Note: the PDK is modified. The flow below ran on ASAP7 with modified .lib files, in which the cells' delays, pin capacitances and power were randomly rescaled. The results are therefore not those of the original ASAP7. The other PDK files (.lef, .gds, wire RC) are unchanged.

`config.mk`:
```
export PLATFORM = asap7
export DESIGN_NAME = serial_sub_ctrl
export DESIGN_NICKNAME = d
export VERILOG_FILES = /design/src/rtl/serial_sub_pkg.sv /design/src/rtl/sub_bit_cell.sv /design/src/rtl/serial_sub_ctrl.sv
export SDC_FILE = /design/constraint.sdc
export NUM_CORES = 1
export LEC_CHECK = 0
export BC_NLDM_LIB_FILES = /design/modified/asap7sc7p5t_AO_RVT_FF_nldm_211120.lib /design/modified/asap7sc7p5t_INVBUF_RVT_FF_nldm_220122.lib /design/modified/asap7sc7p5t_OA_RVT_FF_nldm_211120.lib /design/modified/asap7sc7p5t_SIMPLE_RVT_FF_nldm_211120.lib /design/modified/asap7sc7p5t_SEQ_RVT_FF_nldm_220123.lib
export BUFFER_PORTS_ARGS = -buffer_cell BUFx3_ASAP7_75t_R
export CAP_MARGIN = 20
export CELL_PAD_IN_SITES_DETAIL_PLACEMENT = 0
export CELL_PAD_IN_SITES_GLOBAL_PLACEMENT = 1
export CORE_MARGIN = 2
export CORE_UTILIZATION = 45
export CORNER = BC
export DETAILED_ROUTE_END_ITERATION = 8
export PLACE_DENSITY_LB_ADDON = 0.1
export REMOVE_ABC_BUFFERS = 1
export SLEW_MARGIN = 30
export SYNTH_ARGS = -nofsm -noshare
export SYNTH_HDL_FRONTEND = slang
export SYNTH_SLANG_ARGS = --single-unit
```
`constraint.sdc`:
```
# times in ps, capacitances in fF
create_clock -name clk -period 150 [get_ports clk]
set_input_delay 22.5 -clock clk [delete_from_list [all_inputs] [get_ports clk]]
set_output_delay 22.5 -clock clk [all_outputs]
set_load 3 [all_outputs]
```
`src/rtl/serial_sub_pkg.sv`:
```
`default_nettype none
// ============================================================================
//  Module   : serial_sub_pkg
//  Purpose  : Shared definitions for the bit-serial subtractor controller.
//             Holds the controller state encoding and the default operand
//             width.
//  Revision : 1.0 - initial release
// ============================================================================
package serial_sub_pkg;

    // Default operand/result width used by serial_sub_ctrl
    localparam int SERIAL_SUB_WIDTH_DEF = 8;

    // Controller state encoding
    localparam int c_STATE_W = 2;

    typedef enum logic [c_STATE_W-1:0] {
        IDLE = 2'd0,
        RUN  = 2'd1,
        DONE = 2'd2
    } state_t;

endpackage
`default_nettype wire

```
`src/rtl/sub_bit_cell.sv`:
```
`default_nettype none
// ============================================================================
//  Module   : sub_bit_cell
//  Purpose  : One-bit full subtractor (ai - bi - bin), built from two
//             half-subtractor stages whose borrows are ORed together.
//  Ports    : ai   in  minuend bit
//             bi   in  subtrahend bit
//             bin  in  borrow in
//             d    out difference bit
//             bout out borrow out
//  Revision : 1.0 - initial release
// ============================================================================
module sub_bit_cell (
    input  logic ai,
    input  logic bi,
    input  logic bin,
    output logic d,
    output logic bout
);

    logic w_d1;
    logic w_b1;
    logic w_b2;

    // Stage 1: ai - bi
    assign w_d1 = ai ^ bi;
    assign w_b1 = ~ai & bi;

    // Stage 2: (ai - bi) - bin
    assign d    = w_d1 ^ bin;
    assign w_b2 = ~w_d1 & bin;

    // At most one stage can borrow, so OR gives the full borrow
    assign bout = w_b1 | w_b2;

endmodule
`default_nettype wire

```
`src/rtl/serial_sub_ctrl.sv`:
```
`default_nettype none
// ============================================================================
//  Module   : serial_sub_ctrl
//  Purpose  : Bit-serial unsigned subtractor. On start (in IDLE) a and b are
//             captured, then one bit per cycle is processed LSB first for
//             WIDTH cycles, after which the result is published and done
//             pulses for one cycle.
//  Ports    : clk        in  clock, rising edge
//             rst        in  synchronous active-high reset
//             start      in  request a subtraction (honoured in IDLE only)
//             a, b       in  minuend / subtrahend, sampled with start
//             busy       out high in RUN and DONE
//             done       out one-cycle pulse when a new result is valid
//             diff       out a - b modulo 2^WIDTH (held until next result)
//             borrow_out out 1 when a < b (unsigned)
//             zero       out 1 when diff == 0 (only with macro below)
//  Config   : SERIAL_SUB_ZERO_FLAG_EN - adds the zero output and register
//  Revision : 1.0 - initial release
// ============================================================================
module serial_sub_ctrl
    import serial_sub_pkg::*;
#(
    parameter int WIDTH = SERIAL_SUB_WIDTH_DEF
) (
    input  logic             clk,
    input  logic             rst,
    input  logic             start,
    input  logic [WIDTH-1:0] a,
    input  logic [WIDTH-1:0] b,
    output logic             busy,
    output logic             done,
    output logic [WIDTH-1:0] diff,
    output logic             borrow_out
`ifdef SERIAL_SUB_ZERO_FLAG_EN
    ,
    output logic             zero
`endif
);

    // Counter holds 0..WIDTH so it never wraps during RUN
    localparam int                 c_CNT_W    = $clog2(WIDTH + 1);
    localparam logic [c_CNT_W-1:0] c_LAST_BIT = c_CNT_W'(WIDTH - 1);
    localparam logic [c_CNT_W-1:0] c_CNT_ONE  = c_CNT_W'(1);

    state_t             r_state;
    state_t             w_state_next;
    logic [WIDTH-1:0]   r_a;
    logic [WIDTH-1:0]   r_b;
    logic [WIDTH-1:0]   r_acc;
    logic [WIDTH-1:0]   r_diff;
    logic [WIDTH-1:0]   w_acc_next;
    logic               r_bin;
    logic               r_borrow;
    logic [c_CNT_W-1:0] r_cnt;
    logic               w_d;
    logic               w_bout;
    logic               w_last;

    sub_bit_cell u_sub_bit_cell (
        .ai   (r_a[0]),
        .bi   (r_b[0]),
        .bin  (r_bin),
        .d    (w_d),
        .bout (w_bout)
    );

    assign w_last = (r_cnt == c_LAST_BIT);

    // Result bits enter at the MSB and shift down; after WIDTH steps the
    // first (LSB) result bit has reached position 0.
    always_comb begin
        w_acc_next            = r_acc >> 1;
        w_acc_next[WIDTH-1]   = w_d;
    end

    // ---------------------------------------------------------------- FSM
    always_ff @(posedge clk) begin
        if (rst) begin
            r_state <= IDLE;
        end else begin
            r_state <= w_state_next;
        end
    end

    always_comb begin
        w_state_next = r_state;
        busy         = 1'b0;
        done         = 1'b0;
        case (r_state)
            IDLE: begin
                if (start) begin
                    w_state_next = RUN;
                end
            end
            RUN: begin
                busy = 1'b1;
                if (w_last) begin
                    w_state_next = DONE;
                end
            end
            DONE: begin
                busy         = 1'b1;
                done         = 1'b1;
                w_state_next = IDLE;
            end
            default: begin
                w_state_next = IDLE;
            end
        endcase
    end

    // ----------------------------------------------------------- datapath
    always_ff @(posedge clk) begin
        if (rst) begin
            r_a      <= '0;
            r_b      <= '0;
            r_acc    <= '0;
            r_bin    <= 1'b0;
            r_cnt    <= '0;
            r_diff   <= '0;
            r_borrow <= 1'b0;
        end else begin
            case (r_state)
                IDLE: begin
                    if (start) begin
                        r_a   <= a;
                        r_b   <= b;
                        r_bin <= 1'b0;
                        r_cnt <= '0;
                    end
                end
                RUN: begin
                    r_a   <= r_a >> 1;
                    r_b   <= r_b >> 1;
                    r_bin <= w_bout;
                    r_acc <= w_acc_next;
                    r_cnt <= r_cnt + c_CNT_ONE;
                    // Publish on the same edge that enters DONE
                    if (w_last) begin
                        r_diff   <= w_acc_next;
                        r_borrow <= w_bout;
                    end
                end
                default: begin
                end
            endcase
        end
    end

    assign diff       = r_diff;
    assign borrow_out = r_borrow;

`ifdef SERIAL_SUB_ZERO_FLAG_EN
    logic r_zero;

    always_ff @(posedge clk) begin
        if (rst) begin
            r_zero <= 1'b0;
        end else if ((r_state == RUN) && w_last) begin
            r_zero <= (w_acc_next == '0);
        end
    end

    assign zero = r_zero;
`endif

endmodule
`default_nettype wire

```
`asap7_excerpts/config.mk`:
```
# Excerpt of asap7/config.mk
# The design's config.mk overrides what is set with ?=.
export DONT_USE_CELLS          = *x1p*_ASAP7* *xp*_ASAP7*
export DONT_USE_CELLS          += SDF* ICG*
export IO_PLACER_H             ?= M4
export IO_PLACER_V             ?= M5
export PLACE_DENSITY ?= 0.60
export MIN_ROUTING_LAYER       ?= M2
export MIN_CLK_ROUTING_LAYER   ?= M4
export MAX_ROUTING_LAYER       ?= M7
```
`asap7_excerpts/tech.lef`:
```
# Excerpt of asap7/lef/asap7_tech_1x_201209.lef
LAYER M2
  TYPE ROUTING ;
  DIRECTION HORIZONTAL ;
  WIDTH 0.018 ;
  PITCH 0.045 0.036 ;
END M2
LAYER M3
  TYPE ROUTING ;
  DIRECTION VERTICAL ;
  PITCH 0.036 ;
  WIDTH 0.018 ;
END M3
LAYER M4
  TYPE ROUTING ;
  DIRECTION HORIZONTAL ;
  PITCH 0.048 ;
  WIDTH 0.024 ;
END M4
LAYER M5
  TYPE ROUTING ;
  DIRECTION VERTICAL ;
  PITCH 0.048 ;
  WIDTH 0.024 ;
END M5
LAYER M6
  TYPE ROUTING ;
  DIRECTION HORIZONTAL ;
  PITCH 0.064 ;
  WIDTH 0.032 ;
END M6
LAYER M7
  TYPE ROUTING ;
  DIRECTION VERTICAL ;
  PITCH 0.064 ;
  WIDTH 0.032 ;
  TYPE ROUTING ;
  DIRECTION VERTICAL ;
END M7
# Excerpt of asap7/lef/asap7sc7p5t_28_R_1x_220121a.lef
SITE asap7sc7p5t
  CLASS CORE ;
  SIZE 0.054 BY 0.270 ;
END asap7sc7p5t
```
`asap7_excerpts/setRC.tcl`:
```
# Excerpt of asap7/setRC.tcl
# kohm/um and fF/um, for estimates until the routed wires are extracted.
set_layer_rc -layer M2 -resistance 4.62311E-02 -capacitance 1.84542E-01
set_layer_rc -layer M3 -resistance 3.63251E-02 -capacitance 1.53955E-01
set_layer_rc -layer M4 -resistance 2.03083E-02 -capacitance 1.89434E-01
set_layer_rc -layer M5 -resistance 1.93005E-02 -capacitance 1.71593E-01
set_layer_rc -layer M6 -resistance 1.18619E-02 -capacitance 1.76146E-01
set_layer_rc -layer M7 -resistance 1.25311E-02 -capacitance 1.47030E-01
set_wire_rc -signal -resistance 3.23151E-02 -capacitance 1.73323E-01
set_wire_rc -clock -resistance 5.13971E-02 -capacitance 1.44549E-01
```
`asap7_excerpts/modified/cells.lib`:
```
/* modified .lib: these are not the original PDK's values */
/* Excerpt of the modified library that the flow read. It holds, for a selection of cell families,
   the type with the most instances after synthesis of the first run. It also covers part of the
   worst setup path after synthesis of the first run. Some of that path's arcs have their delay
   table, with only the index points near the path's slews and loads. Where several tables fit an
   arc's edges, the slowest sets its delay; tables that set no delay on this path are left out.
   Further tables are examples, with their first few index points only. Units and nominal
   conditions, the same in each file, are given once. Other cells, attributes and tables are
   omitted. */
/* /design/modified/asap7sc7p5t_AO_RVT_FF_nldm_211120.lib (modified) */
library (asap7sc7p5t_AO_RVT_FF_nldm_211120) {
  delay_model : table_lookup;
  capacitive_load_unit (1,ff);
  leakage_power_unit : "1pW";
  time_unit : "1ps";
  voltage_unit : "1V";
  nom_voltage : 0.77;
  lu_table_template (delay_template_7x7_x1) {
    variable_1 : input_net_transition;
    variable_2 : total_output_net_capacitance;
  }
  power_lut_template (power_template_7x7_x1) {
    variable_1 : input_transition_time;
    variable_2 : total_output_net_capacitance;
  }
  cell (AOI221x1_ASAP7_75t_R) {
    area : 0.20412;
    leakage_power () {
      value : 114.448;
    }
    pin (Y) {
      direction : output;
      function : "(!A1 * !B1 * !C) + (!A1 * !B2 * !C) + (!A2 * !B1 * !C) + (!A2 * !B2 * !C)";
      timing () {
        related_pin : "A1";
        timing_sense : negative_unate;
        timing_type : combinational;
        cell_rise (delay_template_7x7_x1) {
          index_1 ("5, 10");
          index_2 ("0.72, 1.44");
          values ( \
            "8.10872, 10.3165", \
            "8.91586, 11.1515" \
          );
        }
      }
      internal_power () {
        related_pin : "C";
        when : "(!A1 * !A2 * !B1 * !B2)";
        rise_power (power_template_7x7_x1) {
          index_1 ("5, 10, 20");
          index_2 ("0.72, 1.44");
          values ( \
            "0.494973, 0.501004", \
            "0.482879, 0.489116", \
            "0.481386, 0.485987" \
          );
        }
      }
    }
    pin (A1) {
      direction : input;
      capacitance : 0.800044;
    }
    pin (A2) {
      direction : input;
      capacitance : 0.762361;
    }
    pin (B1) {
      direction : input;
      capacitance : 0.802008;
    }
    pin (B2) {
      direction : input;
      capacitance : 0.768502;
    }
    pin (C) {
      direction : input;
      capacitance : 0.78174;
    }
  }
}
/* /design/modified/asap7sc7p5t_INVBUF_RVT_FF_nldm_220122.lib (modified) */
library (asap7sc7p5t_INVBUF_RVT_FF_nldm_211120) {
  lu_table_template (delay_template_7x7_x1) {
    variable_1 : input_net_transition;
    variable_2 : total_output_net_capacitance;
  }
  cell (BUFx2_ASAP7_75t_R) {
    area : 0.0729;
    leakage_power () {
      value : 111.333;
    }
    pin (Y) {
      direction : output;
      function : "A";
    }
    pin (A) {
      direction : input;
      capacitance : 0.519338;
    }
  }
  cell (BUFx6f_ASAP7_75t_R) {
    area : 0.1458;
    pin (Y) {
      direction : output;
      function : "A";
      timing () {
        related_pin : "A";
        timing_sense : positive_unate;
        timing_type : combinational;
        cell_fall (delay_template_7x7_x1) {
          index_1 ("5, 10");
          index_2 ("2.88, 5.76, 11.52, 23.04");
          values ( \
            "6.06429, 6.91236, 8.33752, 10.8657", \
            "6.94985, 7.79173, 9.2274, 11.7505" \
          );
        }
      }
    }
    pin (A) {
      direction : input;
      capacitance : 1.19984;
    }
  }
  cell (INVx1_ASAP7_75t_R) {
    area : 0.04374;
    leakage_power () {
      value : 69.4725;
    }
    pin (Y) {
      direction : output;
      function : "!A";
      timing () {
        related_pin : "A";
        timing_sense : negative_unate;
        timing_type : combinational;
        cell_rise (delay_template_7x7_x1) {
          index_1 ("5, 10");
          index_2 ("0.72, 1.44, 2.88");
          values ( \
            "3.55216, 4.90282, 7.54763", \
            "4.56302, 6.05296, 8.68586" \
          );
        }
      }
    }
    pin (A) {
      direction : input;
      capacitance : 0.731576;
    }
  }
}
/* /design/modified/asap7sc7p5t_OA_RVT_FF_nldm_211120.lib (modified) */
library (asap7sc7p5t_OA_RVT_FF_nldm_211120) {
  lu_table_template (delay_template_7x7_x1) {
    variable_1 : input_net_transition;
    variable_2 : total_output_net_capacitance;
  }
  cell (OA211x2_ASAP7_75t_R) {
    area : 0.11664;
    leakage_power () {
      value : 110.969;
    }
    pin (Y) {
      direction : output;
      function : "(A1 * B * C) + (A2 * B * C)";
    }
    pin (A1) {
      direction : input;
      capacitance : 0.649399;
    }
    pin (A2) {
      direction : input;
      capacitance : 0.684503;
    }
    pin (B) {
      direction : input;
      capacitance : 0.52442;
    }
    pin (C) {
      direction : input;
      capacitance : 0.536713;
    }
  }
  cell (OA21x2_ASAP7_75t_R) {
    area : 0.10206;
    pin (Y) {
      direction : output;
      function : "(A1 * B) + (A2 * B)";
      timing () {
        related_pin : "B";
        timing_sense : positive_unate;
        timing_type : combinational;
        when : "(A1 * !A2)";
        cell_fall (delay_template_7x7_x1) {
          index_1 ("5, 10");
          index_2 ("1.44, 2.88");
          values ( \
            "7.85459, 9.21734", \
            "8.89636, 10.2598" \
          );
        }
      }
    }
    pin (A1) {
      direction : input;
      capacitance : 0.742028;
    }
    pin (A2) {
      direction : input;
      capacitance : 0.778188;
    }
    pin (B) {
      direction : input;
      capacitance : 0.763585;
    }
  }
}
/* /design/modified/asap7sc7p5t_SIMPLE_RVT_FF_nldm_211120.lib (modified) */
library (asap7sc7p5t_SIMPLE_RVT_FF_nldm_250407) {
  lu_table_template (delay_template_7x7) {
    variable_1 : input_net_transition;
    variable_2 : total_output_net_capacitance;
  }
  power_lut_template (power_template_7x7) {
    variable_1 : input_transition_time;
    variable_2 : total_output_net_capacitance;
  }
  cell (AND2x2_ASAP7_75t_R) {
    area : 0.08748;
    cell_leakage_power : 105.098;
    leakage_power () {
      value : 105.098;
    }
    pin (Y) {
      direction : output;
      function : "(A * B)";
      timing () {
        related_pin : "A";
        timing_sense : positive_unate;
        timing_type : combinational;
        cell_rise (delay_template_7x7) {
          index_1 ("5, 10");
          index_2 ("1.44, 2.88");
          values ( \
            "8.50268, 9.9586", \
            "9.07021, 10.5247" \
          );
        }
      }
    }
    pin (A) {
      direction : input;
      capacitance : 0.616424;
    }
    pin (B) {
      direction : input;
      capacitance : 0.628942;
    }
  }
  cell (FAx1_ASAP7_75t_R) {
    area : 0.20412;
    cell_leakage_power : 280.68;
    leakage_power () {
      value : 280.68;
    }
    pin (CON) {
      direction : output;
      function : "(!A * !B) + (!A * !CI) + (!B * !CI)";
      timing () {
        related_pin : "A";
        timing_sense : negative_unate;
        timing_type : combinational;
        cell_rise (delay_template_7x7) {
          index_1 ("5, 10, 20");
          index_2 ("0.72, 1.44, 2.88");
          values ( \
            "7.16351, 9.09126, 12.9044", \
            "7.8542, 9.78843, 13.6129", \
            "9.11768, 11.0518, 14.8859" \
          );
        }
      }
    }
    pin (SN) {
      direction : output;
      function : "(A * B * !CI) + (A * !B * CI) + (!A * B * CI) + (!A * !B * !CI)";
    }
    pin (A) {
      direction : input;
      capacitance : 1.77765;
    }
    pin (B) {
      direction : input;
      capacitance : 1.95052;
    }
    pin (CI) {
      direction : input;
      capacitance : 1.43662;
    }
  }
  cell (NAND2x1_ASAP7_75t_R) {
    area : 0.08748;
    cell_leakage_power : 102.232;
    leakage_power () {
      value : 102.232;
    }
    pin (Y) {
      direction : output;
      function : "(!A) + (!B)";
      timing () {
        related_pin : "A";
        timing_sense : negative_unate;
        timing_type : combinational;
        cell_rise (delay_template_7x7) {
          index_1 ("5, 10");
          index_2 ("0.72, 1.44");
          values ( \
            "6.51415, 8.19605", \
            "7.89094, 9.58289" \
          );
        }
      }
      internal_power () {
        related_pin : "B";
        rise_power (power_template_7x7) {
          index_1 ("5, 10");
          index_2 ("0.72, 1.44, 2.88");
          values ( \
            "0.33669, 0.368111, 0.39686", \
            "0.307081, 0.334342, 0.36605" \
          );
        }
      }
    }
    pin (A) {
      direction : input;
      capacitance : 0.971082;
    }
    pin (B) {
      direction : input;
      capacitance : 0.972495;
    }
  }
  cell (NOR2x1_ASAP7_75t_R) {
    area : 0.08748;
    cell_leakage_power : 79.8188;
    leakage_power () {
      value : 79.8188;
    }
    pin (Y) {
      direction : output;
      function : "(!A * !B)";
    }
    pin (A) {
      direction : input;
      capacitance : 1.14391;
    }
    pin (B) {
      direction : input;
      capacitance : 1.1594;
    }
  }
  cell (NOR2x2_ASAP7_75t_R) {
    area : 0.1458;
    pin (Y) {
      direction : output;
      function : "(!A * !B)";
      timing () {
        related_pin : "B";
        timing_sense : negative_unate;
        timing_type : combinational;
        cell_rise (delay_template_7x7) {
          index_1 ("5, 10");
          index_2 ("1.44, 2.88, 5.76");
          values ( \
            "4.68942, 6.21352, 9.14568", \
            "5.75987, 7.37622, 10.3212" \
          );
        }
      }
    }
    pin (A) {
      direction : input;
      capacitance : 2.21373;
    }
    pin (B) {
      direction : input;
      capacitance : 2.33791;
    }
  }
  cell (OR3x1_ASAP7_75t_R) {
    area : 0.08748;
    cell_leakage_power : 87.368;
    leakage_power () {
      value : 87.368;
    }
    pin (Y) {
      direction : output;
      function : "(A) + (B) + (C)";
      timing () {
        related_pin : "C";
        timing_sense : positive_unate;
        timing_type : combinational;
        cell_fall (delay_template_7x7) {
          index_1 ("5, 10, 20");
          index_2 ("0.72, 1.44");
          values ( \
            "16.7859, 18.9679", \
            "17.5376, 19.7188", \
            "18.9849, 21.1561" \
          );
        }
      }
    }
    pin (A) {
      direction : input;
      capacitance : 0.568715;
    }
    pin (B) {
      direction : input;
      capacitance : 0.533473;
    }
    pin (C) {
      direction : input;
      capacitance : 0.562253;
    }
  }
  cell (OR4x1_ASAP7_75t_R) {
    area : 0.10206;
    pin (Y) {
      direction : output;
      function : "(A) + (B) + (C) + (D)";
      timing () {
        related_pin : "C";
        timing_sense : positive_unate;
        timing_type : combinational;
        cell_fall (delay_template_7x7) {
          index_1 ("5, 10");
          index_2 ("2.88, 5.76");
          values ( \
            "27.7081, 34.4405", \
            "28.4607, 35.1946" \
          );
        }
      }
    }
    pin (A) {
      direction : input;
      capacitance : 0.571529;
    }
    pin (B) {
      direction : input;
      capacitance : 0.533871;
    }
    pin (C) {
      direction : input;
      capacitance : 0.532731;
    }
    pin (D) {
      direction : input;
      capacitance : 0.548485;
    }
  }
  cell (XOR2x2_ASAP7_75t_R) {
    area : 0.16038;
    cell_leakage_power : 249.198;
    leakage_power () {
      value : 249.198;
    }
    pin (Y) {
      direction : output;
      function : "(A * !B) + (!A * B)";
      timing () {
        related_pin : "A";
        timing_sense : non_unate;
        timing_type : combinational;
        cell_rise (delay_template_7x7) {
          index_1 ("5, 10, 20");
          index_2 ("1.44, 2.88");
          values ( \
            "20.6544, 22.966", \
            "21.9664, 24.2817", \
            "24.2481, 26.5654" \
          );
        }
      }
    }
    pin (A) {
      direction : input;
      capacitance : 0.866369;
    }
    pin (B) {
      direction : input;
      capacitance : 0.941114;
    }
  }
}
/* /design/modified/asap7sc7p5t_SEQ_RVT_FF_nldm_220123.lib (modified) */
library (asap7sc7p5t_SEQ_RVT_FF_nldm_220123) {
  lu_table_template (delay_template_7x7) {
    variable_1 : input_net_transition;
    variable_2 : total_output_net_capacitance;
  }
  power_lut_template (passive_power_template_7x1) {
    variable_1 : input_transition_time;
  }
  cell (DFFHQNx1_ASAP7_75t_R) {
    area : 0.2916;
    leakage_power () {
      value : 164.261;
    }
    pin (QN) {
      direction : output;
      function : "IQN";
      timing () {
        related_pin : "CLK";
        timing_sense : non_unate;
        timing_type : rising_edge;
        cell_fall (delay_template_7x7) {
          index_1 ("5, 10");
          index_2 ("0.72, 1.44");
          values ( \
            "19.3326, 21.4734", \
            "20.2476, 22.3903" \
          );
        }
      }
    }
    pin (CLK) {
      direction : input;
      capacitance : 0.459369;
      internal_power () {
        when : "(!D * !QN)";
        fall_power (passive_power_template_7x1) {
          index_1 ("5, 10, 20");
          values ( \
            "1.32119, 1.31052, 1.30103" \
          );
        }
      }
    }
    pin (D) {
      direction : input;
      capacitance : 0.546788;
    }
    ff (IQN,IQNN) {
      clocked_on : "CLK";
      next_state : "!D";
    }
  }
}
```
Results with the modified .lib:
## Word-level counts from Yosys, hierarchy flattened

Index checks and enable logic that the tools add are counted.
Widths: inputs -> output; s select.

- Flip-flop bits (word level): 40
- Logic and storage cells: 40
- Latch bits: 0
- Memory bits (read-only): 0
- Memories kept: 0
- RAM bits: 0
- Output and inout bits: 11

- Muxes and demuxes: 13
- $lt $le $gt $ge: 0
- Reduce and logical (&&, ||, !) cells: 6
- Multipliers: 0
- Equality and inequality tests: 5
- Add/sub/neg operators: 1
- Bitwise gates (word level): 7
- Shifts and indexed selects: 0
- Div/mod/pow operators: 0

Operator list:

| kind | number |
|---|---|
| $pmux 8 s2 | 2 |
| $mux 8 | 2 |
| $pmux 4 s2 | 1 |
| $reduce_and 2->1 | 3 |
| $add 4x1->4 const B | 1 |
| $eq 4x3->1 const B | 1 |
| $mux 2 | 2 |
| $mux 4 | 1 |
| $ne 2x2->1 const B | 2 |
| $pmux 2 s2 | 1 |
| $mux 1 | 3 |
| $and 1x1->1 | 2 |
| $eq 2x1->1 const B | 1 |
| $eq 2x2->1 const B | 1 |
| $logic_not 2->1 | 1 |
| $not 1->1 | 2 |
| $pmux 1 s2 | 1 |
| $reduce_bool 2->1 | 1 |
| $reduce_or 2->1 | 1 |
| $xor 1x1->1 | 2 |
| $or 1x1->1 | 1 |

## Longest topological paths before layout

Gate-level depths: netlist of the first run.

- Depth in word-level cells: 5
- Mapped depth: 7

## By module

Synthesis of the first run repeated with hierarchy kept, for this count alone.

- Cells, all modules: 188
- Area, all modules: 25.807 µm²

By module, submodules not included:

| module | area each (µm²) | instances | seq. area each (µm²) | cells each |
|---|---|---|---|---|
| serial_sub_ctrl | 25.457 | 1 | 11.372 | 185 |
| sub_bit_cell | 0.350 | 1 | 0.000 | 3 |

## Worst setup path before layout of the first run

Ideal clock, no wire load.

- Kind: flip-flop to flip-flop
- From: register r_state[0]
- To: register r_cnt[3]
- Slack: 36.7 ps
- Cell stages (with the launch flop): 8
- Data arrival time: 104.4 ps
- Buffers on the path: 3
- Clock period less this slack: 113.3 ps
- Library setup time: 8.9 ps
- Cell sequence: DFFHQNx1 BUFx6f OR4x1 OR3x1 BUFx6f BUFx6f OA21x2 NOR2x2

- Longest elaborated chain between the ends: 3

Ends and longest elaborated chain:

| element | RTL line | text |
|---|---|---|
| start: declaration | serial_sub_ctrl.sv:45 | `state_t r_state;` |
| start signal: assignment | serial_sub_ctrl.sv:81 | `r_state <= w_state_next;` |
| $eq 2x1->1 or $logic_not 2->1 (tied branches) | serial_sub_ctrl.sv:123 | `case (r_state)` |
| $reduce_bool 2->1 (no source line) or $ne 2x2->1 (tied branches) | n/a |  |
| $reduce_and 2->1 (no source line) | n/a |  |
| end signal: assignment | serial_sub_ctrl.sv:137 | `r_cnt <= r_cnt + c_CNT_ONE;` |
| end: declaration | serial_sub_ctrl.sv:54 | `logic [c_CNT_W-1:0] r_cnt;` |

Several ways; a longest one is shown, not always the timed one.
A chain may end at the register's enable or synchronous reset.

## Worst setup path in the final report of the first run

- From: register r_state[0]
- To: register r_diff[5] (netlist: diff[5])

- Longest elaborated chain between the ends: 2

Ends and longest elaborated chain:

| element | RTL line | text |
|---|---|---|
| $eq 2x1->1 | serial_sub_ctrl.sv:123 |  |
| $reduce_and 2->1 (no source line) | n/a |  |
| end signal: assignment | serial_sub_ctrl.sv:140 | `r_diff <= w_acc_next;` |
| end: declaration | serial_sub_ctrl.sv:50 | `logic [WIDTH-1:0] r_diff;` |

Every way passes these cells.

## Cells and area after synthesis of the first run, for the excerpt's cell types

Cells by type:

| cell type | number | area of all instances (µm²) |
|---|---|---|
| DFFHQNx1 | 39 | 11.372 |
| INVx1 | 28 | 1.225 |
| NAND2x1 | 24 | 2.100 |
| OA211x2 | 18 | 2.100 |
| OA21x2 | 18 | 1.837 |
| AOI221x1 | 14 | 2.858 |
| BUFx2 | 12 | 0.875 |
| AND2x2 | 4 | 0.350 |
| BUFx6f | 3 | 0.437 |
| OR3x1 | 3 | 0.262 |
| OR4x1 | 2 | 0.204 |
| NOR2x1 | 2 | 0.175 |
| FAx1 | 1 | 0.204 |
| XOR2x2 | 1 | 0.160 |
| NOR2x2 | 1 | 0.146 |
| other types (7) | 16 | 1.691 |
| total | 186 | 25.996 |

## Slew, load and delay along the worst setup path after synthesis of the first run

Ideal clock, no wire load.

- Kind: flip-flop to flip-flop
- Launch clock arrival: 0.0 ps

Arc by arc:

| cell type | pins | edges | slew at the input (ps) | fanout | load (fF) | arc delay (ps) |
|---|---|---|---|---|---|---|
| DFFHQNx1 | CLK -> QN | rise -> fall | 0.0 | 1 | 1.20 | 19.8 |
| BUFx6f | A -> Y | fall -> fall | 9.5 | 8 | 5.49 | 7.6 |
| OR4x1 | C -> Y | fall -> fall | 4.2 | 4 | 2.99 | 27.9 |
| OR3x1 | C -> Y | fall -> fall | 18.1 | 1 | 1.20 | 20.1 |
| BUFx6f | A -> Y | fall -> fall | 9.3 | 10 | 9.75 | 8.7 |
| BUFx6f | A -> Y | fall -> fall | 6.1 | 10 | 7.39 | 7.5 |
| OA21x2 | B -> Y | fall -> fall | 5.0 | 1 | 2.33 | 8.7 |
| NOR2x2 | B -> Y | fall -> rise | 6.5 | 1 | 0.55 | 4.1 |

- Data arrival time: 104.4 ps
- Required time: 141.1 ps
- Slack: 36.7 ps

Results with the modified .lib:
==> metrics.md, run 1 <==
| Metric | Value |
|---|---|
| Final setup vio count | `0` |
| Cells after synthesis | `186` |
| Routed wire per std cell | `1.64 um` |
| Pwr Density | `37300 nW/um^2` |
| Final Instance Area | `30.0 um^2` |
| CTS tree | `done` |
| Post-route minimum period | `119 ps` |
| Post-synthesis average cell area | `0.140 um^2` |
| Area delta synth->final | `15.4%` |
| Max_cap viols | `0` |
| Die ar. | `135 um^2` |
| Placer congestion estimate | `0.533` |
| CP required | `165 ps` |
| Antenna diodes | `0` |
| Largest net degree at the start of global routing | `25` |
| Fmax | `8390 MHz` |
| Via density | `6.10` |
| Synth cell types | `22` |
| Synthesized area | `26.0 um^2` |
| IR drop worst, VDD | `5680 uV` |
| Number of nets with antenna violations after routing | `0` |
| R2r worst-path depth | `6` |
| Fin. max-slew vios | `0` |
| PostCTS Resize Cnt | `0` |
| CP Launch Type | `flip-flop` |
| Die Y | `11.6 um` |
| Status | `complete, no violations` |
| First-pass GRT wire length | `743 um` |
| Worst rel slew slack | `87.8%` |
| Period Utilization, post-route | `79.5%` |
| Root Buffer | `BUFx2` |
| Routed via count | `1640` |
| Fraction of layout cells with a size suffix above 1 | `40.0%` |
| Vias in the first global route | `1623` |
| Post-CTS Hold Buffers | `0` |
| RSZ-0062 raised after global routing | `no` |
| Final Hold Viols | `0` |
| Inst Count DP | `261` |
| Port bufs | `29` |
| Num Clock Sinks | `39` |
| Initial Util | `47.5%` |
| Post-synth top area share | `43.7%` |
| Synth area leader | `DFFHQNx1` |
| Finished Layout Cells | `269` |
| Total gr overflow | `0` |
| CP Max Fanout | `19` |
| Crit path DAT | `134 ps` |
| Post-CTS setup repair buffer count | `0` |
| Detailed Route Iter0 Violations | `36` |
| Synth warnings | `1` |
| Total GRT Usage | `4.19%` |
| Nets | `234` |
| Fin util | `54.8%` |
| Setup TNS | `0 ps` |
| Worst hold path class | `input port to flip-flop` |
| Chip width | `11.6 um` |
| Number of synthesized register bits | `39` |
| Area of placed instances | `29.4 um^2` |
| Power Total | `1.12 mW` |
| Clock-pin slew on the worst setup and hold paths | `13 ps` |
| Worst skew pair latency | `19 ps` |
| Clock Skew | `1.52 ps` |
| H-tree Lvls | `2` |
| Drt first pass iters | `2` |
| DRC Markers | `0` |
| Core Box Area | `54.7 um^2` |
| Crit. End Element | `flip-flop` |
| Sequential share of the synthesized area | `43.7%` |
| Area contributors post-synth | `DFFHQNx1 44%, AOI221x1 11%, NAND2x1 8.1%` |
| Max clock buf depth | `2` |
| Crit Path Class | `flip-flop to flip-flop` |
| Commonest non-fill, non-tap cell in the layout | `DFFHQNx1` |
| R2R setup slack | `31 ps` |
| Commonest non-fill, non-tap cells in the layout | `39 x DFFHQNx1, 36 x BUFx3, 28 x INVx1` |
| Num CTS Buffers | `5` |
| IO Count | `30` |
| Post-DP HPWL | `334 um` |
| Drt total wl | `440 um` |
| Static Leak | `21.0 nW` |
| # fillers | `293` |
| Slew @ Worst Pin | `39.0 ps` |
| Hold Path Depth | `2` |
| Std cell rows | `27` |
-- layout make-up --
| type | instances | area (um^2) | share of cell area (%) |
|---|---|---|---|
| clock buffer | 6 | 0.437 | 1.46 |
| clock inverter | 2 | 0.146 | 0.486 |
| timing repair buffer | 36 | 3.15 | 10.5 |
| sequential | 39 | 11.4 | 37.9 |
| tap | 54 | 1.57 | 5.25 |
| inverter | 28 | 1.22 | 4.08 |
| multi-input combinational | 104 | 12.1 | 40.3 |
-- per-layer routing --
| metal | track usage (%) | vias to the layer above | routed length, um |
|---|---|---|---|
| M7 | 0 | - | 0 |
| M6 | 0 | 0 | 0 |
| M5 | 1.87 | 0 | 23 |
| M4 | 2.41 | 18 | 36 |
| M3 | 7.53 | 63 | 198 |
| M2 | 8.87 | 868 | 182 |
| M1 | - | 691 | - |
-- critical path, cell delays in order, from the launching register on --
cell and delay, ps:
DFFHQNx1 20, BUFx3 9, OR4x1 29, OR3x1 19, BUFx3 11, NAND2x1 9, OA211x2 12
-- kinds of logic after synthesis --
logic type                 synth area share [%]
AOI/OAI and AO/OA                          32.0
xor gates and xnor gates                  0.617
adders and majority gates                 0.785
buffers and inverters                      9.76
and+or+nand+nor                            13.1
DFF                                        43.7
-- through the flow --
stage	worst slack (ps)	hold WS, ps
2_1_floorplan	-16.0	20.2
3_3_place_gp	32.1	25.0
3_5_place_dp	30.7	24.4
4_1_cts	32.4	14.1
5_1_grt	27.7	13.7
6_report	30.7	14.1
-- path summary, 6_finish.rpt --
kind               from       end
min reg2reg    r_cnt[2]  r_cnt[2]
max reg2reg  r_state[0]   diff[5]
min                 rst  r_cnt[2]
max          r_state[0]   diff[5]
-- Yosys cell counts --
master	instances
DFFHQNx1	39
INVx1	28
NAND2x1	24
OA211x2	18
OA21x2	18
AOI221x1	14
BUFx2	12
AO21x1	8
AND2x2	4
BUFx6f	3
OR3x1	3
AND3x1	2
AO22x1	2
NOR2x1	2
OR4x1	2
AOI211x1	1
AOI21x1	1
FAx1	1
NOR2x2	1
OAI21x1	1
OAI22x1	1
XOR2x2	1
-- registers in the layout (all words and copies together) (netlist names) --
name	flops
r_a	8
r_b	8
r_bin	1
r_acc	7
diff	8
r_state	2
r_cnt	4
borrow_out	1
-- where the power goes --
group	total, mW	switching (mW)	internal (mW)
combinational	0.145	0.0602	0.0850
sequential	0.771	0.0127	0.758
clock	0.201	0.122	0.0794
No activity file was read; power rests on OpenSTA's default activity.
==> run 2: changes to the inputs <==
- clock period: 150 -> 110 ps (I/O delays scaled with it)
Results with the modified .lib:
==> metrics.md, run 2 (synthesis results as in run 1) <==
| Metric | Value |
|---|---|
| Final Hold Viols | `0` |
| Crit path DAT | `119 ps` |
| Worst hold path class | `input port to flip-flop` |
| Final Instance Area | `30.7 um^2` |
| Placer congestion estimate | `0.512` |
| Fin. max-slew vios | `0` |
| Post-route minimum period | `103 ps` |
| Status | `complete, no violations` |
| Post-DP HPWL | `351 um` |
| Antenna diodes | `0` |
| Clock-pin slew on the worst setup and hold paths | `15 ps` |
| IO Count | `30` |
| Num Clock Sinks | `39` |
| Root Buffer | `BUFx2` |
| Hold Path Origin | `rst` |
| Vias in the first global route | `1651` |
| Area delta synth->final | `18.2%` |
| Initial Util | `47.5%` |
| Chip width | `11.6 um` |
| Drt first pass iters | `4` |
| Fraction of layout cells with a size suffix above 1 | `41.9%` |
| Final setup vio count | `0` |
| Hold_ws | `8.34 ps` |
| R2r startpoint | `r_cnt[2]` |
| CP required | `125 ps` |
| Via density | `6.21` |
| H-tree Lvls | `2` |
| # fillers | `291` |
| Static Leak | `22.2 nW` |
| CP Launch Type | `flip-flop` |
| Area of placed instances | `30.1 um^2` |
| Setup slack at placement | `6.46 ps` |
| Commonest non-fill, non-tap cells in the layout | `41 x BUFx3, 39 x DFFHQNx1, 28 x INVx1` |
| Num CTS Buffers | `5` |
| Setup TNS | `0 ps` |
| Worst skew pair latency | `20 ps` |
| Total gr overflow | `0` |
| Port bufs | `29` |
| Die Y | `11.6 um` |
| Largest net degree at the start of global routing | `25` |
| DRC Markers | `0` |
| Post-CTS Hold Buffers | `0` |
| Commonest non-fill, non-tap cell in the layout | `BUFx3` |
| Nets | `241` |
| Number of nets with antenna violations after routing | `0` |
| Max_cap viols | `0` |
| Max clock buf depth | `2` |
| Total GRT Usage | `4.39%` |
| Worst rel slew slack | `89.0%` |
| Power Total | `1.54 mW` |
| Post-CTS setup repair buffer count | `0` |
| Pwr Density | `50100 nW/um^2` |
| Die ar. | `135 um^2` |
| Fmax | `9670 MHz` |
| CP Max Fanout | `19` |
| CTS tree | `done` |
| Detailed Route Iter0 Violations | `68` |
| IR drop worst, VDD | `8520 uV` |
| Final worst setup slack | `6.54 ps` |
| Period Utilization, post-route | `94.1%` |
| Worst setup path start | `r_cnt[2]` |
| Std cell rows | `27` |
| Core Box Area | `54.7 um^2` |
| Slew @ Worst Pin | `35.2 ps` |
| Routed wire per std cell | `1.69 um` |
| Clock Skew | `1.85 ps` |
| RSZ-0062 raised after global routing | `no` |
| Drt total wl | `467 um` |
| Crit. End Element | `flip-flop` |
| Crit Path Class | `flip-flop to flip-flop` |
| First-pass GRT wire length | `776 um` |
| Routed via count | `1713` |
| PostCTS Resize Cnt | `0` |
==> run 2: cell types whose count changed in the layout (fill, tap and decap cells not counted) <==
cell,previous run,this run
INVx4,0,1
BUFx3,36,41
BUFx2,6,5
INVx3,2,1
BUFx6f,0,2
INVx2,0,1
==> run 2: final timing paths <==
kind / cells past startpoint / end / slack (ps)
max: 5 / diff[6] / 7
min: 2 / r_cnt[1] / 8
max reg2reg: 5 / diff[6] / 7
min reg2reg: 1 / r_a[6] / 26
==> run 2: routing by layer <==
metal  part of all wire, %  GRT usage (%)  wire, um
M6                       0              0         0
M4                     9.0           2.00        42
M3                      48           8.38       222
M7                       0              0         0
M2                      40           9.31       185
M5                     3.4           1.78        16
==> run 2: report_power, final <==
group	switching, mW	internal [mW]
Combinational	0.0848	0.126
Clock	0.181	0.0986
Sequential	0.0164	1.03
==> run 2: worst max-delay path: stages, from the launching register on <==
cell and delay (ps):
DFFHQNx1 24, OR4x1 23, OR3x1 19, BUFx6f 9, NAND2x1 7, OA211x2 12
==> run 2: cell type report <==
type                       instances  area [um^2]  area share [%]
inverter                          28         1.22            3.99
tap                               54         1.57            5.13
clock buffer                       5        0.365            1.19
sequential                        39         11.4            37.0
multi-input combinational        104         12.1            39.3
clock inverter                     3        0.219           0.712
timing repair buffer              43         3.88            12.6
==> run 2: metrics by stage <==
stage | std cells | utilization (%)
after floorplan | 171 | -
after global placement | 268 | 55.1
after detailed placement | 268 | 55.1
after CTS | 276 | 56.1
after global routing | 276 | 56.1
final | 276 | 56.1
==> run 3: changes to the inputs <==
- PLACE_DENSITY: default -> 0.86
- PLACE_DENSITY_LB_ADDON: 0.1 -> default
- SLEW_MARGIN: 30 -> 10
Results with the modified .lib:
==> metrics.md, run 3 (synthesis results as in run 1) <==
| Metric | Value |
|---|---|
| Status | `complete, no violations` |
| Static Leak | `22.1 nW` |
| Post-DP HPWL | `337 um` |
| Post-CTS setup repair buffer count | `0` |
| Drt total wl | `446 um` |
| Die ar. | `135 um^2` |
| Worst hold path class | `input port to flip-flop` |
| Final worst setup slack | `8.18 ps` |
| Area delta synth->final | `18.1%` |
| Final setup vio count | `0` |
| R2r startpoint | `r_cnt[0]` |
| Max clock buf depth | `2` |
| Initial Util | `47.5%` |
| IR drop worst, VDD | `11000 uV` |
| Power Total | `1.63 mW` |
| H-tree Lvls | `2` |
| PostCTS Resize Cnt | `0` |
| Worst setup path start | `r_cnt[0]` |
| Final Instance Area | `30.7 um^2` |
| CTS tree | `done` |
| Die Y | `11.6 um` |
| IO Count | `30` |
| Period Utilization, post-route | `92.6%` |
| Num Clock Sinks | `39` |
| Crit Path Class | `flip-flop to flip-flop` |
| Worst Setup EP | `diff[5]` |
| Int Power | `1.36 mW` |
| Max_cap viols | `0` |
| Routed wire per std cell | `1.63 um` |
| CP required | `125 ps` |
| Clock Skew | `1.95 ps` |
| Placer congestion estimate | `0.509` |
| Final Hold Viols | `0` |
| Crit path DAT | `116 ps` |
| Chip width | `11.6 um` |
| CP Launch Type | `flip-flop` |
| Routed via count | `1659` |
| Clock-pin slew on the worst setup and hold paths | `14 ps` |
| Sw Share | `16.4%` |
| Setup slack at placement | `6.02 ps` |
| Gate power share | `12.6%` |
| First-pass GRT wire length | `756 um` |
| CP Cell Sequence | `OR4x1, OR3x1, BUFx6f, NAND2x1, OA211x2` |
| RSZ-0062 raised after global routing | `no` |
| Num CTS Buffers | `5` |
| CP Max Fanout | `19` |
| Sequential share of power | `64.5%` |
| Clock share of power | `22.9%` |
| Crit. End Element | `flip-flop` |
| Via density | `6.08` |
| Antenna diodes | `0` |
| Pwr Density | `53000 nW/um^2` |
| Root Buffer | `BUFx2` |
| Vias in the first global route | `1637` |
| CP max stage cell | `OR4x1` |
| Largest net degree at the start of global routing | `26` |
| Worst rel slew slack | `89.0%` |
| Detailed Route Iter0 Violations | `40` |
| Post-route minimum period | `102 ps` |
| # fillers | `287` |
| Post-CTS Hold Buffers | `0` |
| Worst skew pair latency | `19 ps` |
| Nets | `238` |
| Hold Path Origin | `rst` |
| Area of placed instances | `29.9 um^2` |
| DRC Markers | `0` |
| Commonest non-fill, non-tap cell in the layout | `DFFHQNx1` |
| Total gr overflow | `0` |
| Setup TNS | `0 ps` |
| Fmax | `9820 MHz` |
| R2R setup slack | `8 ps` |
| Total GRT Usage | `4.20%` |
| Drt first pass iters | `2` |
| Port bufs | `29` |
| R2r worst-path depth | `5` |
| Reg2reg end | `diff[5]` |
| Fin. max-slew vios | `0` |
| Slew @ Worst Pin | `35.2 ps` |
| Commonest non-fill, non-tap cells in the layout | `39 x DFFHQNx1, 38 x BUFx3, 28 x INVx1` |
| Number of nets with antenna violations after routing | `0` |
| Core Box Area | `54.7 um^2` |
| Std cell rows | `27` |
| Max incr delay on CP | `24 ps` |
| Fraction of layout cells with a size suffix above 1 | `41.1%` |
| Switching power total | `267 uW` |
## run 3: worst max-delay path, delay by kind of cell (launching register included)
kind | cells | cell delay [ps]
AND/OR/NAND/NOR | 3 | 50
flip-flops | 1 | 23
buffers and inverters | 1 | 10
AO/OA/AOI/OAI | 1 | 12
## run 3: per-stage QoR
stage / hold WS [ps] / std cells / utilization (%)
5_1_grt: 7.99 / 273 / 56.1
3_3_place_gp: 24.4 / 265 / 54.6
4_1_cts: 8.81 / 273 / 56.1
3_5_place_dp: 24.7 / 265 / 54.6
2_1_floorplan: 14.2 / 171 / -
6_report: 8.16 / 273 / 56.1
## run 3: final cells by class
type | instances | area [um^2] | share of cell area (%)
clock buffer | 7 | 0.758 | 2.47
clock inverter | 1 | 0.0583 | 0.190
inverter | 28 | 1.22 | 3.99
multi-input combinational | 104 | 12.1 | 39.4
sequential | 39 | 11.4 | 37.1
tap | 54 | 1.57 | 5.13
timing repair buffer | 40 | 3.62 | 11.8
## run 3: worst min path at each step
stage / depth (start not counted) / slack [ps] / to
after global routing: 2 / 8 / r_cnt[2]
after detailed placement: 1 / 25 / r_cnt[2]
after floorplan: 1 / 14 / r_cnt[2]
after CTS: 2 / 9 / r_cnt[2]
final: 2 / 8 / r_cnt[2]
after global placement: 1 / 24 / r_cnt[2]
## run 3: power by group through the flow
stage / logic [mW] / registers [mW] / clock network (mW)
6_report: 0.205 / 1.05 / 0.372
2_1_floorplan: 0.146 / 1.08 / 0
5_1_grt: 0.214 / 1.05 / 0.390
4_1_cts: 0.207 / 1.05 / 0.376
3_3_place_gp: 0.203 / 1.08 / 0
3_5_place_dp: 0.206 / 1.08 / 0
## run 3: routing by layer
metal	part of all wire, %	routed length [um]	track usage (%)
M3	46	205	7.73
M4	11	47	2.55
M5	2.5	11	1.27
M6	0	0	0
M2	41	182	9.06
M7	0	0	0
